### config.mk
export PLATFORM = asap7
export DESIGN_NAME = fetch_queue
export DESIGN_NICKNAME = d
export VERILOG_FILES = /design/src/rtl/fetch_queue.sv
export SDC_FILE = /design/constraint.sdc
export NUM_CORES = 1
export LEC_CHECK = 0
export BUFFER_PORTS_ARGS = -buffer_cell BUFx2_ASAP7_75t_R
export CAP_MARGIN = 10
export CORE_MARGIN = 1.5
export CORE_UTILIZATION = 52
export CORNER = TC
export CTS_BUF_LIST = BUFx2_ASAP7_75t_R BUFx4_ASAP7_75t_R BUFx8_ASAP7_75t_R
export CTS_CLUSTER_SIZE = 40
export DETAILED_ROUTE_END_ITERATION = 6
export GPL_TIMING_DRIVEN = 0
export HOLD_SLACK_MARGIN = 12.0
export MAX_ROUTING_LAYER = M5
export PLACE_DENSITY = 0.76
export RECOVER_POWER = 100
export SETUP_SLACK_MARGIN = 50.0
export SLEW_MARGIN = 25
export SYNTH_ARGS = -nofsm -noshare
export SYNTH_HDL_FRONTEND = slang
export SYNTH_SLANG_ARGS = --single-unit
export TNS_END_PERCENT = 10
### constraint.sdc
# times in ps, capacitances in fF
create_clock -name clk -period 265 [get_ports clk]
set_input_delay 13.25 -clock clk [delete_from_list [all_inputs] [get_ports clk]]
set_output_delay 13.25 -clock clk [all_outputs]
set_load 10 [all_outputs]
### src/rtl/fetch_queue.sv
// Instruction fetch stage: owns the PC, drives combinational IM address, and queues {pc, instr} for decode.
// Optional feature macro: FETCH_HALT_EN (stop fetching after an opcode-F word until redirect).
module fetch_queue #(
   parameter int          DEPTH    = 2,
   parameter logic [15:0] RESET_PC = 16'h0000
) (
   input  logic        clk,
   input  logic        rst_f,
   output logic [15:0] im_addr,
   input  logic [31:0] im_data,
   input  logic        redirect,
   input  logic [15:0] redirect_pc,
   output logic        out_valid,
   input  logic        out_ready,
   output logic [31:0] out_instr,
   output logic [15:0] out_pc,
   output logic        halted
);

   localparam int PTR_W = $clog2(DEPTH);
   localparam int CNT_W = PTR_W + 1;

   typedef enum logic {RUN, HALT} state_t;

   state_t             state, state_nxt;
   logic [15:0]        pc;
   logic [PTR_W-1:0]   rd_ptr, wr_ptr;
   logic [CNT_W-1:0]   count;
   logic [31:0]        instr_mem [DEPTH];
   logic [15:0]        pc_mem    [DEPTH];
   logic               fetch_en, pop, push, halt_word, not_empty;

   assign im_addr   = pc;
   assign fetch_en  = (state == RUN);
   assign not_empty = (count != '0);

`ifdef FETCH_HALT_EN
   assign halt_word = (im_data[31:28] == 4'hF);
   assign halted    = (state == HALT);
`else
   assign halt_word = 1'b0;
   assign halted    = 1'b0;
`endif

   // A redirect voids the handshake, so valid is masked in the same cycle.
   assign out_valid = not_empty & ~redirect;
   assign pop       = out_valid & out_ready;
   assign push      = ~redirect & fetch_en & ((count != CNT_W'(DEPTH)) | pop);
   assign out_instr = not_empty ? instr_mem[rd_ptr] : 32'h0;
   assign out_pc    = not_empty ? pc_mem[rd_ptr]    : 16'h0;

   always_comb begin
      state_nxt = state;
      if (redirect)
         state_nxt = RUN;
      else if (push && halt_word)
         state_nxt = HALT;
   end

   always_ff @(posedge clk or negedge rst_f) begin
      if (!rst_f) begin
         state  <= RUN;
         pc     <= RESET_PC;
         rd_ptr <= '0;
         wr_ptr <= '0;
         count  <= '0;
      end else begin
         state <= state_nxt;
         if (redirect) begin
            pc     <= redirect_pc;
            rd_ptr <= '0;
            wr_ptr <= '0;
            count  <= '0;
         end else begin
            // A halting word is queued but the PC parks on it.
            if (push && !halt_word)
               pc <= pc + 16'd1;
            if (push)
               wr_ptr <= wr_ptr + 1'b1;
            if (pop)
               rd_ptr <= rd_ptr + 1'b1;
            if (push && !pop)
               count <= count + 1'b1;
            else if (pop && !push)
               count <= count - 1'b1;
         end
      end
   end

   always_ff @(posedge clk) begin
      if (push) begin
         instr_mem[wr_ptr] <= im_data;
         pc_mem[wr_ptr]    <= pc;
      end
   end

endmodule

Word-level counts from Yosys, hierarchy flattened
Memory sizes are Yosys's and may differ from the RTL's.
Cells that the tools add are included.
Widths: inputs -> output; s select.
Storage, ports and cells
  output and inout bits: 66
  RAM bits: 96
  latch bits: 0
  ROM bits: 0
  input port bits: 52
  logic and storage cells: 42
  bits in registers: 21
  memories kept: 2
Cells by class
  bitwise operators: 7
  eq/ne operators: 1
  add/sub/neg operators: 5
  order comparisons: 0
  divide/modulo/power cells: 0
  $mul: 0
  shift-type cells: 0
  muxes and demuxes: 14
  reduce and logical (&&, ||, !) cells: 8
Memory list
  instr_mem: depth 2, bits a word 32, read ports 1, clocked after memory_dff 0, wr ports 1, RTL line 29  | logic [31:0] instr_mem [DEPTH];
  pc_mem: depth 2, bits a word 16, read ports 1, clocked after memory_dff 0, wr ports 1, RTL line 30  | logic [15:0] pc_mem [DEPTH];
Operator list (count)
  $mux 16: 3
  $mux 32: 1
  $add 16x1->16 const B: 1
  $mux 1: 7
  $mux 2: 3
  $reduce_bool 2->1: 3
  $and 1x1->1: 4
  $reduce_bool 3->1: 1
  $add 1x1->1 const B: 2
  $add 2x1->2 const B: 1
  $logic_and 1x1->1: 2
  $logic_not 1->1: 2
  $ne 2x2->1 const B: 1
  $not 1->1: 2
  $sub 2x1->2 const B: 1
  $or 1x1->1: 1

Depth between registers and ports, before layout
Gate-level depths: netlist of the first run.
  depth in word-level cells: 10
  depth in mapped cells: 7
  mapped depth without buffers: 4

Worst setup path before layout of the first run
OpenSTA, ideal clock, no wires.
  path kind: reg-to-reg
  start: register count[1]
  end: memory instr_mem[1][11]
  cell stages (with the launch flop): 7
  required time: 259.3 ps
  path buffers: 2
  arrival: 253.3 ps
  slack: 6.0 ps
  path through: DFFASRHQNx1 -> INVx1 -> AO31x2 -> NOR2x1 -> BUFx2 -> BUFx2 -> OA21x2
Between the ends
  longest elaborated chain between the ends: 7
  elaborated cells on any way between the ends: 8
  those cells by class: eq/ne: 1; mux: 2; bitwise: 4; reduce/logical: 1
Ends and longest elaborated chain
  start: declaration: RTL line 28  | logic [CNT_W-1:0] count;
  start signal: assignment: RTL line 83  | count <= count + 1'b1;
  start signal: assignment: RTL line 85  | count <= count - 1'b1;
  $reduce_bool 2->1: RTL line 35  | assign not_empty = (count != '0);
  $and 1x1->1: RTL line 46  | assign out_valid = not_empty & ~redirect;
  $and 1x1->1: RTL line 47  | assign pop = out_valid & out_ready;
  $or 1x1->1 (*): RTL line 48  | assign push = ~redirect & fetch_en & ((count != CNT_W'(DEPTH)) | pop);
  $and 1x1->1 (*): RTL line 48
  $mux 1 (*): RTL line 91  | if (push) begin
  $mux 1 (not written as such) (*): RTL line 92  | instr_mem[wr_ptr] <= im_data;
  end: declaration: RTL line 29
Mark *: on every way between the ends. The rest lies on a longest branch, timed or not.

Worst setup path after layout of the first run
  start: register count[1]
  end: output port out_instr[31]
Between the ends
  longest elaborated chain between the ends: 2
Ends and longest elaborated chain
  $reduce_bool 2->1: RTL line 35
  $mux 32: RTL line 49  | assign out_instr = not_empty ? instr_mem[rd_ptr] : 32'h0;
  end: declaration: RTL line 15  | output logic [31:0] out_instr,
No other way between the ends.

==> out/qor.log, run 1 <==
INFO  sta            worst_slew_margin_rel=0.704
INFO  sta            maxClockFrequency=3380MHz
INFO  drt            vias_per_cell=7.00
INFO  setup_path     timing.setup.critical_path_class=register to output pin
INFO  sta            timing.final.hold_violations=0
INFO  place          portBuffers=115
INFO  power_and_ir_drop power.combinational.fraction=0.384
INFO  sta            unrepaired_setup_endpoints_after_global_routing=yes
INFO  place          place.detailed.hpwl=1470um
INFO  global_route   globalRouteTotalUtil=0.144
INFO  power_and_ir_drop power.sequential.fraction=0.360
INFO  run            max_cap_viol_count=0
INFO  sta            final_min_period_over_clock_period=1.12
INFO  synth          yosys_warnings=1
INFO  synth          synth_flop_cell=DFFHQNx1_ASAP7_75t_R
INFO  sta            finalWorstPathRequiredPeriod=296ps
INFO  synth          netlist_top_cells_area=DFFHQNx1_ASAP7_75t_R 34%, DFFASRHQNx1_ASAP7_75t_R 9.2%, OA211x2_ASAP7_75t_R 7.2%, OA21x2_ASAP7_75t_R 6.4%, OR3x1_ASAP7_75t_R 6.0%
INFO  clock_tree     insertion_delay=77ps
INFO  synth          synth_async_sr_flop_share=0.172
INFO  setup_path     worstPathArrival=283ps
INFO  run_status     outcome=finished with violations
INFO  clock_tree     clock_path_buffers=2
INFO  synth          synth_top_area_frac=0.339
INFO  power_and_ir_drop clockPowerShare=0.256
INFO  drt            num_vias=7563
INFO  final_layout   post-route-util=0.765
INFO  clock_tree     cts-htree-levels=4
INFO  clock_tree     ctsRootBufferMaster=BUFx4_ASAP7_75t_R
INFO  power_and_ir_drop power_switching=663uW
INFO  setup_path     setup.worst_path.start_class=register
INFO  place          routabilityCongestion=0.604
INFO  setup_path     critPathLaunch=count[1]$_DFFE_PN0P_
INFO  drt            average_wire_length_per_cell_after_detail_routing=2.11um
INFO  power_and_ir_drop leakage_power=0.109uW
INFO  global_route   vias_in_the_first_global_route=7086
INFO  die            placement_rows=46
INFO  power_and_ir_drop power_switching_share=0.333
INFO  hold_path      hold_path.class=input port to register
INFO  die            die_w=15.6um
INFO  run_status     violated_checks=negative setup slack
INFO  drt            drt_drc_violations_left=0
INFO  synth          synthDistinctLibCells=29
INFO  synth          summed_instance_area_of_the_synthesized_netlist=82.5um2
INFO  die            initial_core_util=0.528
INFO  final_layout   syn_to_final_growth=44.9%
INFO  drt            detail-route-antenna-nets=0
INFO  global_route   globalRouteOverflowTotal=0
INFO  final_layout   multi_input_comb_area=38.6um2
INFO  power_and_ir_drop p_int=1330uW
INFO  clock_tree     clkTransAtPathRegs=14ps
INFO  power_and_ir_drop fin_total_pwr=1990uW
INFO  setup_path     worst-endpoint-required=252ps
INFO  synth          post_synth_most_frequent_cells=103 x INVx1_ASAP7_75t_R, 96 x DFFHQNx1_ASAP7_75t_R, 57 x OR3x1_ASAP7_75t_R
INFO  die            coreArea=156um2
INFO  die            die_h=15.6um
INFO  final_layout   final-seq-area=35.6um2
INFO  synth          synthesis.area_per_instance=0.126um2
INFO  sta            fin_hold_ws=15.0ps
INFO  sta            report.final.slew_viol_count=0
INFO  setup_path     worst_r2r_start=count[0]$_DFFE_PN0P_
INFO  drt            drt_iter0_drc=175
INFO  die            io_pins=118
INFO  sta            timing_worst_slew_pin_value=94.6ps
INFO  die            die_area=243um2
INFO  final_layout   post_route_cells_drive_above_1_share=0.526
INFO  power_and_ir_drop cellPowerDensity=16700nW/um2
INFO  synth          yosys_register_bits=116
INFO  clock_tree     clock_sink_count=116
INFO  setup_path     cp_capture_type=output pin
INFO  final_layout   finish.net_count=1027
INFO  final_layout   num-fill-cells=676
INFO  global_route   first_pass_grt_wire_length=3500um
INFO  setup_path     path_max_fanout=6
INFO  power_and_ir_drop worst_ir_drop_vdd=4.52mV
INFO  final_layout   antenna-diode-count=0
INFO  clock_tree     cts_tree=built
INFO  sta            clock-skew-final=4.36ps
INFO  synth          synthesis.instances=654
INFO  global_route   grt_max_degree=21
INFO  hold_path      min-delay-start=redirect_pc[0]
INFO  clock_tree     tritoncts.num_buffers=17
INFO  drt            wire_length_reported_by_the_detailed_router=2280um
INFO  drt            drt_pre_antenna_iters=5
INFO  synth          yosys.cell_count.top_type=INVx1_ASAP7_75t_R
INFO  synth          seq_area_frac_synth=0.431
INFO  sta            timing.final.ws_setup=-30.9ps
INFO  sta            report.final.setup_viol=84
INFO  synth          synthDominantAreaCellType=DFFHQNx1_ASAP7_75t_R
## cells in the final DEF, fill, tap and decap left out, types with 2 or more instances in the layout
cell / n
AND2x2_ASAP7_75t_R: 9
INVx2_ASAP7_75t_R: 13
NOR2x1_ASAP7_75t_R: 2
AO31x2_ASAP7_75t_R: 10
AND3x1_ASAP7_75t_R: 51
BUFx2_ASAP7_75t_R: 231
BUFx8_ASAP7_75t_R: 23
TIEHIx1_ASAP7_75t_R: 20
BUFx6f_ASAP7_75t_R: 90
OA21x2_ASAP7_75t_R: 52
OR3x1_ASAP7_75t_R: 57
OR2x2_ASAP7_75t_R: 8
DFFASRHQNx1_ASAP7_75t_R: 20
AOI21x1_ASAP7_75t_R: 18
NAND2x1_ASAP7_75t_R: 48
DFFHQNx1_ASAP7_75t_R: 96
BUFx3_ASAP7_75t_R: 9
OAI22x1_ASAP7_75t_R: 2
OAI21x1_ASAP7_75t_R: 8
BUFx4f_ASAP7_75t_R: 8
OR4x1_ASAP7_75t_R: 6
NAND2x2_ASAP7_75t_R: 3
OR5x1_ASAP7_75t_R: 2
BUFx12f_ASAP7_75t_R: 4
INVx1_ASAP7_75t_R: 91
AO21x1_ASAP7_75t_R: 41
AO32x1_ASAP7_75t_R: 3
OA211x2_ASAP7_75t_R: 51
## stage by stage
step / cells / area (um2) / TNS (ps) / worst slack, ps
finish: 1080 / 120 / -1704 / -30.9
global route: 1080 / 120 / -2295 / -38.9
CTS: 1071 / 118 / -1353 / -31.4
detailed placement: 880 / 94.7 / -218 / -22.5
global placement: 880 / 94.7 / -147 / -17.2
floorplan: 673 / 83.7 / 0 / 6.17
## path summary, 6_finish.rpt
check	end	slack, ps	depth (start not counted)
setup / recovery	out_instr[31]	-31	4
hold / removal	im_addr[0]$_DFFE_PN0P_	15	5
min in group asynchronous	im_addr[0]$_DFFE_PN0P_	23	6
hold reg to reg	pc_mem[0][14]$_DFFE_PP_	54	1
setup reg to reg	wr_ptr$_DFFE_PN0P_	-14	8
max in group asynchronous	im_addr[15]$_DFFE_PN0P_	209	6
## state kept, by name (all words and copies together) (netlist names)
signal and cells:
count 2, wr_ptr 1, pc_mem 32, im_addr 16
instr_mem 64, rd_ptr 1
## power groups by stage
stage / clock network, uW / logic, uW / registers [uW]
4_1_cts: 510 / 737 / 716
5_1_grt: 530 / 789 / 722
3_3_place_gp: 0 / 599 / 727
2_1_floorplan: 0 / 497 / 722
6_report: 509 / 764 / 717
3_5_place_dp: 0 / 605 / 729
## per-layer routing
| layer | up-vias | part of all wire | wire length (um) | global-route usage |
|---|---|---|---|---|
| M2 | 3986 | 0.34 | 763 | 0.237 |
| M3 | 633 | 0.50 | 1150 | 0.235 |
| M6 | 0 | 0 | 0 | - |
| M1 | 2826 | - | - | - |
| M5 | 0 | 0.046 | 104 | 0.0355 |
| M4 | 118 | 0.11 | 260 | 0.0277 |
| M7 | - | 0 | 0 | - |
## critical path, cell delays in order, from the launching register on
cell                     delay, ps
DFFASRHQNx1_ASAP7_75t_R         76
NAND2x2_ASAP7_75t_R             40
BUFx3_ASAP7_75t_R               32
OA211x2_ASAP7_75t_R             30
BUFx6f_ASAP7_75t_R              22
## cells by family after synthesis
group | synth area share
AO/OA/AOI/OAI | 0.259
buffers and inverters | 0.104
flip-flops | 0.431
XOR/XNOR | 0.00194
AND/OR/NAND/NOR | 0.203
other | 0.00106
## what timing repair did
action	4_1_cts	5_1_grt
hold buffers	154	1
setup endpoints to repair	178	178
pin swaps	80	48
gates cloned	2	4
gates resized for setup	265	34
setup buffers	3	4
hold endpoints to repair	104	1
## final cells by class
| type | instances | share of cell area |
|---|---|---|
| inverter | 103 | 0.0395 |
| tie | 21 | 0.00768 |
| clock buffer | 29 | 0.0376 |
| clock inverter | 3 | 0.00146 |
| multi-input combinational | 379 | 0.323 |
| buffer | 55 | 0.0556 |
| sequential | 116 | 0.298 |
| tap | 92 | 0.0224 |
| timing repair buffer | 282 | 0.215 |
Note: power is estimated with default switching activity, not from simulation.
==> run 2: changes to the inputs <==
ABC_AREA = 1   (was default)
CORE_UTILIZATION = 53   (was 52)
PLACE_DENSITY = 0.77   (was 0.76)
==> run 2 against run 1 <==
  * The flow still finishes with violations (negative setup slack)
  * Design area grew 12%
  * Hold slack got worse by 1.2 ps
  * Power rose by 18%
  * Register-to-register slack worse by 7 ps
  * Non-clock buffer count is 70 higher
  * Global-route usage is 0.35 points higher
  * Routed wire length rose by 6.9%
  * Critical path type unchanged
  * Highest routed layer unchanged
==> out/qor.log, run 2 <==
INFO  place          dpl.cell_count=966
INFO  power_and_ir_drop worst_ir_drop_vdd=5.48mV
INFO  clock_tree     clock_path_buffers=2
INFO  drt            drt_pre_antenna_iters=4
INFO  place          routabilityCongestion=0.604
INFO  final_layout   syn_to_final_growth=47.6%
INFO  final_layout   mostFrequentLayoutCells=301 x BUFx2_ASAP7_75t_R, 161 x NAND2x1_ASAP7_75t_R, 119 x OAI21x1_ASAP7_75t_R, 96 x DFFHQNx1_ASAP7_75t_R, 88 x INVx1_ASAP7_75t_R
INFO  clock_tree     clock_sink_count=116
INFO  setup_path     timing.reg2reg.worst_path_depth=9
INFO  sta            clock-skew-final=3.89ps
INFO  global_route   first_pass_grt_wire_length=3790um
INFO  final_layout   top_register=instr_mem
INFO  die            io_pins=118
INFO  clock_tree     insertion_delay=77ps
INFO  place          place.detailed.hpwl=1530um
INFO  setup_path     timing.setup.critical_path_class=register to output pin
INFO  setup_path     worst_r2r_start=count[0]$_DFFE_PN0P_
INFO  synth          seq_area_frac_synth=0.393
INFO  drt            vias_per_cell=6.54
INFO  sta            report.final.slew_viol_count=0
INFO  power_and_ir_drop fin_total_pwr=2350uW
INFO  hold_path      holdPathStages=6
INFO  drt            average_wire_length_per_cell_after_detail_routing=1.97um
INFO  final_layout   post_route_cells_drive_above_1_share=0.474
INFO  synth          synthDistinctLibCells=25
INFO  global_route   grt_util_m4=0.0293
INFO  setup_path     worst-endpoint-required=252ps
INFO  clock_tree     ctsRootBufferMaster=BUFx4_ASAP7_75t_R
INFO  clock_tree     cts_tree=built
INFO  synth          synth_async_sr_flop_share=0.172
INFO  global_route   grt_max_degree=21
INFO  run_status     violated_checks=negative setup slack
INFO  die            coreArea=165um2
INFO  setup_path     worst_r2r_endpoint=instr_mem[0][1]$_DFFE_PP_
INFO  drt            drt_iter0_drc=142
INFO  setup_path     worstPathCellList=NAND2x2 -> BUFx3 -> BUFx4f -> OA211x2 -> BUFx6f
INFO  synth          synth_top_area_frac=0.309
INFO  final_layout   antenna-diode-count=0
INFO  clock_tree     tritoncts.num_buffers=17
INFO  setup_path     reg2reg_slack=-21ps
INFO  die            initial_core_util=0.548
INFO  final_layout   max_reg_flops=64
INFO  global_route   global_route.usage.m2=0.232
INFO  sta            unrepaired_setup_endpoints_after_global_routing=yes
INFO  final_layout   postLayoutCellArea=134um2
INFO  place          placed_area=103um2
INFO  power_and_ir_drop leakage_power=0.119uW
INFO  sta            timing_worst_slew_pin_value=91.2ps
INFO  place          portBuffers=116
INFO  synth          summed_instance_area_of_the_synthesized_netlist=90.5um2
INFO  sta            finalWorstPathRequiredPeriod=295ps
INFO  die            die_w=16.1um
INFO  setup_path     path_max_fanout=10
INFO  clock_tree     cts-htree-levels=4
INFO  setup_path     worstPathArrival=282ps
INFO  global_route   grt.m3_usage=0.251
INFO  setup_path     setup.worst_path.start_class=register
INFO  setup_path     crit_path_buf_inv_count=3
INFO  power_and_ir_drop cellPowerDensity=17600nW/um2
INFO  run_status     outcome=finished with violations
INFO  synth          synthesis.area_per_instance=0.123um2
INFO  setup_path     critical-path-top-delay-family=buffers and inverters
INFO  sta            timing.final.hold_violations=0
INFO  setup_path     slowest_delay=69ps
INFO  hold_path      hold_path.class=input port to register
INFO  run            max_cap_viol_count=0
INFO  synth          post_synth_most_frequent_cells=166 x NAND2x1_ASAP7_75t_R, 119 x OAI21x1_ASAP7_75t_R, 105 x INVx1_ASAP7_75t_R
INFO  sta            final_min_period_over_clock_period=1.11
INFO  synth          yosys.cell_count.top_type=NAND2x1_ASAP7_75t_R
INFO  final_layout   layout.cells.non_filler=1234
INFO  synth          yosys_warnings=1
INFO  hold_path      hold_end=instr_mem[0][5]$_DFFE_PP_
INFO  final_layout   finish.net_count=1179
INFO  synth          synthesis.instances=737
INFO  synth          synth_flop_cell=DFFHQNx1_ASAP7_75t_R
INFO  sta            timing.final.ws_setup=-30.2ps
INFO  setup_path     cp_capture_type=output pin
INFO  die            placement_rows=47
INFO  die            die_h=16.1um
INFO  global_route   vias_in_the_first_global_route=7629
INFO  die            die_area=258um2
INFO  global_route   globalRouteTotalUtil=0.147
INFO  drt            drt_drc_violations_left=0
INFO  final_layout   layout_commonest_cell=BUFx2_ASAP7_75t_R
INFO  clock_tree     clkTransAtPathRegs=14ps
INFO  sta            report.final.setup_viol=149
INFO  synth          yosys_register_bits=116
INFO  drt            wire_length_reported_by_the_detailed_router=2430um
INFO  sta            maxClockFrequency=3390MHz
INFO  synth          synthDominantAreaCellType=DFFHQNx1_ASAP7_75t_R
INFO  drt            detail-route-antenna-nets=0
INFO  drt            num_vias=8068
INFO  global_route   globalRouteOverflowTotal=0
INFO  setup_path     worst_path_max_delay_cell=DFFASRHQNx1_ASAP7_75t_R
INFO  sta            worst_slew_margin_rel=0.715
INFO  place          pre_cts_slack=-35.6ps
INFO  global_route   globalRoute.busiestLayer=M3
INFO  synth          netlist_top_cells_area=DFFHQNx1_ASAP7_75t_R 31%, NAND2x1_ASAP7_75t_R 16%, OAI21x1_ASAP7_75t_R 15%, DFFASRHQNx1_ASAP7_75t_R 8.4%, OA211x2_ASAP7_75t_R 6.3%
INFO  hold_path      min-delay-start=im_data[5]
## run 2: worst max path at each step
stage | from | to | slack, ps | depth (start not counted)
after floorplan | count[0]$_DFFE_PN0P_ | instr_mem[0][10]$_DFFE_PP_ | -9 | 8
after global placement | count[0]$_DFFE_PN0P_ | instr_mem[0][10]$_DFFE_PP_ | -32 | 8
after detailed placement | count[0]$_DFFE_PN0P_ | instr_mem[0][10]$_DFFE_PP_ | -36 | 8
after CTS | rd_ptr$_DFFE_PN0P_ | out_instr[6] | -27 | 5
after global routing | count[1]$_DFFE_PN0P_ | out_instr[22] | -41 | 5
final | count[1]$_DFFE_PN0P_ | out_instr[23] | -30 | 5
## run 2: routing by layer
layer | up-vias | wire (um)
M6 | 0 | 0
M7 | - | 0
M2 | 4341 | 803
M4 | 91 | 248
M5 | 0 | 87
M3 | 505 | 1300
M1 | 3131 | -
## run 2: logic make-up after synthesis
logic type,count (synthesis),share of synthesized area
AOI/OAI and AO/OA,249,0.302
and+or+nand+nor,206,0.201
other,2,0.000967
buffers and inverters,161,0.0968
DFF,116,0.393
xor gates and xnor gates,3,0.00532
## run 2: layout make-up
type | count | area, um2
well taps | 94 | 2.74
inverters | 106 | 5.09
multi-input cells | 458 | 46.7
fillers | 647 | 31.6
clock inverters | 3 | 0.175
tie cells | 21 | 0.919
clock buffers | 29 | 4.49
flip-flops and latches | 116 | 35.6
repair buffers | 352 | 30.9
plain buffers | 55 | 7.01
## run 2: where the power goes
group	switching (uW)	internal, uW
Combinational	602	430
Sequential	77.0	731
Clock	194	318
Total	872	1480
## run 2: worst reg2reg max path: cells and delay by family, from the launching register on
family                 cells  stage delay (ps)
AO/OA/AOI/OAI              1               22
buffers and inverters      3               74
flip-flops                 1               70
AND/OR/NAND/NOR            5              108
## run 2: what timing repair did
action / in CTS / in global routing
setup buffers: 5 / 8
pin swaps: 10 / 14
hold endpoints to repair: 103 / 13
resized for setup: 267 / 35
hold buffers: 201 / 22
endpoints found under the setup margin: 178 / 178
cloned: 0 / 0
## run 2: stage by stage
step	TNS, ps	hold slack (ps)	utilization
CTS	-1462	-11.0	0.785
finish	-2365	13.8	0.809
detailed placement	-2304	30.1	0.626
floorplan	-244	-7.91	-
global placement	-1893	29.7	0.626
global route	-3747	12.2	0.809
==> run 3: changes to the inputs <==
CORE_ASPECT_RATIO = 1.2   (was default)
==> run 3 against run 2 <==
  * The flow still finishes with violations (negative setup slack)
  * Cell count rose by 1.2%
  * Combinational power barely moved
  * Core utilization is 1.4 points lower
  * Die area grew 0.12%
  * First-iteration DRC count rose by 33%
  * Clock power is 10% lower
  * Clock-buffer cell count down 4
  * Critical path type is now register to register
==> out/qor.log, run 3 (synthesis gave the netlist of run 2 again) <==
INFO  drt            average_wire_length_per_cell_after_detail_routing=1.97um
INFO  clock_tree     cts_tree=built
INFO  sta            setup_tns=-3055ps
INFO  sta            final_min_period_over_clock_period=1.10
INFO  sta            clock-skew-final=6.99ps
INFO  sta            maxClockFrequency=3440MHz
INFO  hold_path      hold_path.class=input port to register
INFO  final_layout   max_reg_flops=64
INFO  clock_tree     insertion_delay=80ps
INFO  setup_path     cp_capture_type=register
INFO  global_route   globalRouteOverflowTotal=0
INFO  sta            timing.final.ws_setup=-25.9ps
INFO  clock_tree     clkTransAtPathRegs=14ps
INFO  sta            fin_hold_ws=14.5ps
INFO  sta            timing_worst_slew_pin_value=101ps
INFO  power_and_ir_drop fin_total_pwr=2290uW
INFO  final_layout   post_route_cells_drive_above_1_share=0.465
INFO  sta            report.final.setup_viol=148
INFO  clock_tree     ctsRootBufferMaster=BUFx4_ASAP7_75t_R
INFO  global_route   grt_max_degree=21
INFO  global_route   vias_in_the_first_global_route=7828
INFO  drt            drt_pre_antenna_iters=4
INFO  final_layout   finish.net_count=1185
INFO  setup_path     setup.worst_path.start_class=register
INFO  die            die_h=17.3um
INFO  clock_tree     clock_path_buffers=2
INFO  drt            detail-route-antenna-nets=0
INFO  drt            wire_length_reported_by_the_detailed_router=2460um
INFO  final_layout   top_register=instr_mem
INFO  die            die_w=14.9um
INFO  place          place.detailed.hpwl=1550um
INFO  die            die_area=258um2
INFO  clock_tree     tritoncts.num_buffers=17
INFO  die            coreArea=167um2
INFO  final_layout   layout_commonest_cell=BUFx2_ASAP7_75t_R
INFO  setup_path     worstPathArrival=352ps
INFO  sta            unrepaired_setup_endpoints_after_global_routing=yes
INFO  hold_path      holdPathStages=5
INFO  final_layout   mostFrequentLayoutCells=305 x BUFx2_ASAP7_75t_R, 162 x NAND2x1_ASAP7_75t_R, 119 x OAI21x1_ASAP7_75t_R, 99 x INVx1_ASAP7_75t_R, 96 x DFFHQNx1_ASAP7_75t_R
INFO  power_and_ir_drop worst_ir_drop_vdd=5.03mV
INFO  clock_tree     clock_sink_count=116
INFO  final_layout   final-seq-area=35.6um2
INFO  global_route   first_pass_grt_wire_length=3810um
INFO  drt            vias_per_cell=6.41
INFO  place          routabilityCongestion=0.566
INFO  setup_path     worst-endpoint-required=326ps
INFO  die            placement_rows=52
INFO  place          pre_cts_slack=-36.8ps
INFO  final_layout   syn_to_final_growth=46.5%
INFO  final_layout   postLayoutCellArea=133um2
INFO  power_and_ir_drop leakage_power=0.117uW
INFO  drt            num_vias=8011
INFO  setup_path     timing.reg2reg.worst_path_depth=10
INFO  run            max_cap_viol_count=0
INFO  setup_path     path_max_fanout=10
INFO  clock_tree     cts-htree-levels=4
INFO  drt            drt_drc_violations_left=0
INFO  place          portBuffers=116
INFO  sta            report.final.slew_viol_count=0
INFO  final_layout   antenna-diode-count=0
INFO  sta            timing.final.hold_violations=0
INFO  place          placed_area=104um2
INFO  run_status     violated_checks=negative setup slack
INFO  drt            drt_iter0_drc=189
INFO  final_layout   num-fill-cells=661
INFO  final_layout   multi_input_comb_area=46.6um2
INFO  run_status     outcome=finished with violations
INFO  die            io_pins=118
INFO  sta            worst_slew_margin_rel=0.683
INFO  sta            finalWorstPathRequiredPeriod=291ps
INFO  global_route   globalRouteTotalUtil=0.148
INFO  power_and_ir_drop cellPowerDensity=17200nW/um2
INFO  die            initial_core_util=0.543
INFO  setup_path     timing.setup.critical_path_class=register to register
-- run 3: layout make-up --
class	count	share of cell area
tie	21	0.00693
clock buffer	25	0.0278
inverter	106	0.0373
multi-input combinational	458	0.351
timing repair buffer	358	0.233
clock inverter	6	0.00275
tap	104	0.0229
sequential	116	0.268
buffer	55	0.0498
-- run 3: critical path: stages, from the launching register on --
cell and delay (ps):
DFFASRHQNx1_ASAP7_75t_R 64, NAND2x1_ASAP7_75t_R 27, BUFx3_ASAP7_75t_R 28, BUFx3_ASAP7_75t_R 19
AND2x4_ASAP7_75t_R 21, NAND2x2_ASAP7_75t_R 10, OAI21x1_ASAP7_75t_R 17, NAND2x1_ASAP7_75t_R 21
BUFx3_ASAP7_75t_R 25, BUFx6f_ASAP7_75t_R 23, OAI21x1_ASAP7_75t_R 14
-- run 3: layer usage --
layer  track usage  vias to the layer above  wire length [um]
M2           0.223                     4302               800
M3           0.263                      479              1360
M1               -                     3142                 -
M5          0.0327                        0                81
M4          0.0284                       88               210
M7               -                        -                 0
M6               -                        0                 0
-- run 3: worst paths after layout --
check                                        start                      end  slack (ps)
hold / removal                            redirect       rd_ptr$_DFFE_PN0P_          15
setup / recovery              count[0]$_DFFE_PN0P_  pc_mem[1][12]$_DFFE_PP_         -26
setup reg to reg              count[0]$_DFFE_PN0P_  pc_mem[1][12]$_DFFE_PP_         -26
min in group asynchronous                    rst_f   im_addr[0]$_DFFE_PN0P_          25
max in group asynchronous                    rst_f  im_addr[12]$_DFFE_PN0P_         205
hold reg to reg            im_addr[15]$_DFFE_PN0P_  pc_mem[1][15]$_DFFE_PP_          58
-- run 3: through the flow --
step,std cells,utilization
floorplan,756,-
global placement,976,0.622
detailed placement,976,0.622
CTS,1219,0.775
global route,1249,0.795
finish,1249,0.795
-- run 3: power breakdown --
| group | switching (uW) | total (uW) | internal [uW] | leakage, uW |
|---|---|---|---|---|
| Combinational | 600 | 1020 | 422 | 0.0865 |
| Clock | 196 | 458 | 262 | 0.00516 |
| Sequential | 75.0 | 806 | 731 | 0.0256 |
-- run 3: repair_timing --
| item | in CTS | in global routing |
|---|---|---|
| hold buffers | 205 | 20 |
| setup endpoints to repair | 178 | 179 |
| gates cloned | 0 | 2 |
| pin swaps | 19 | 14 |
| resized for setup | 238 | 28 |
| endpoints found under the hold margin | 103 | 12 |
| setup buffers | 7 | 8 |
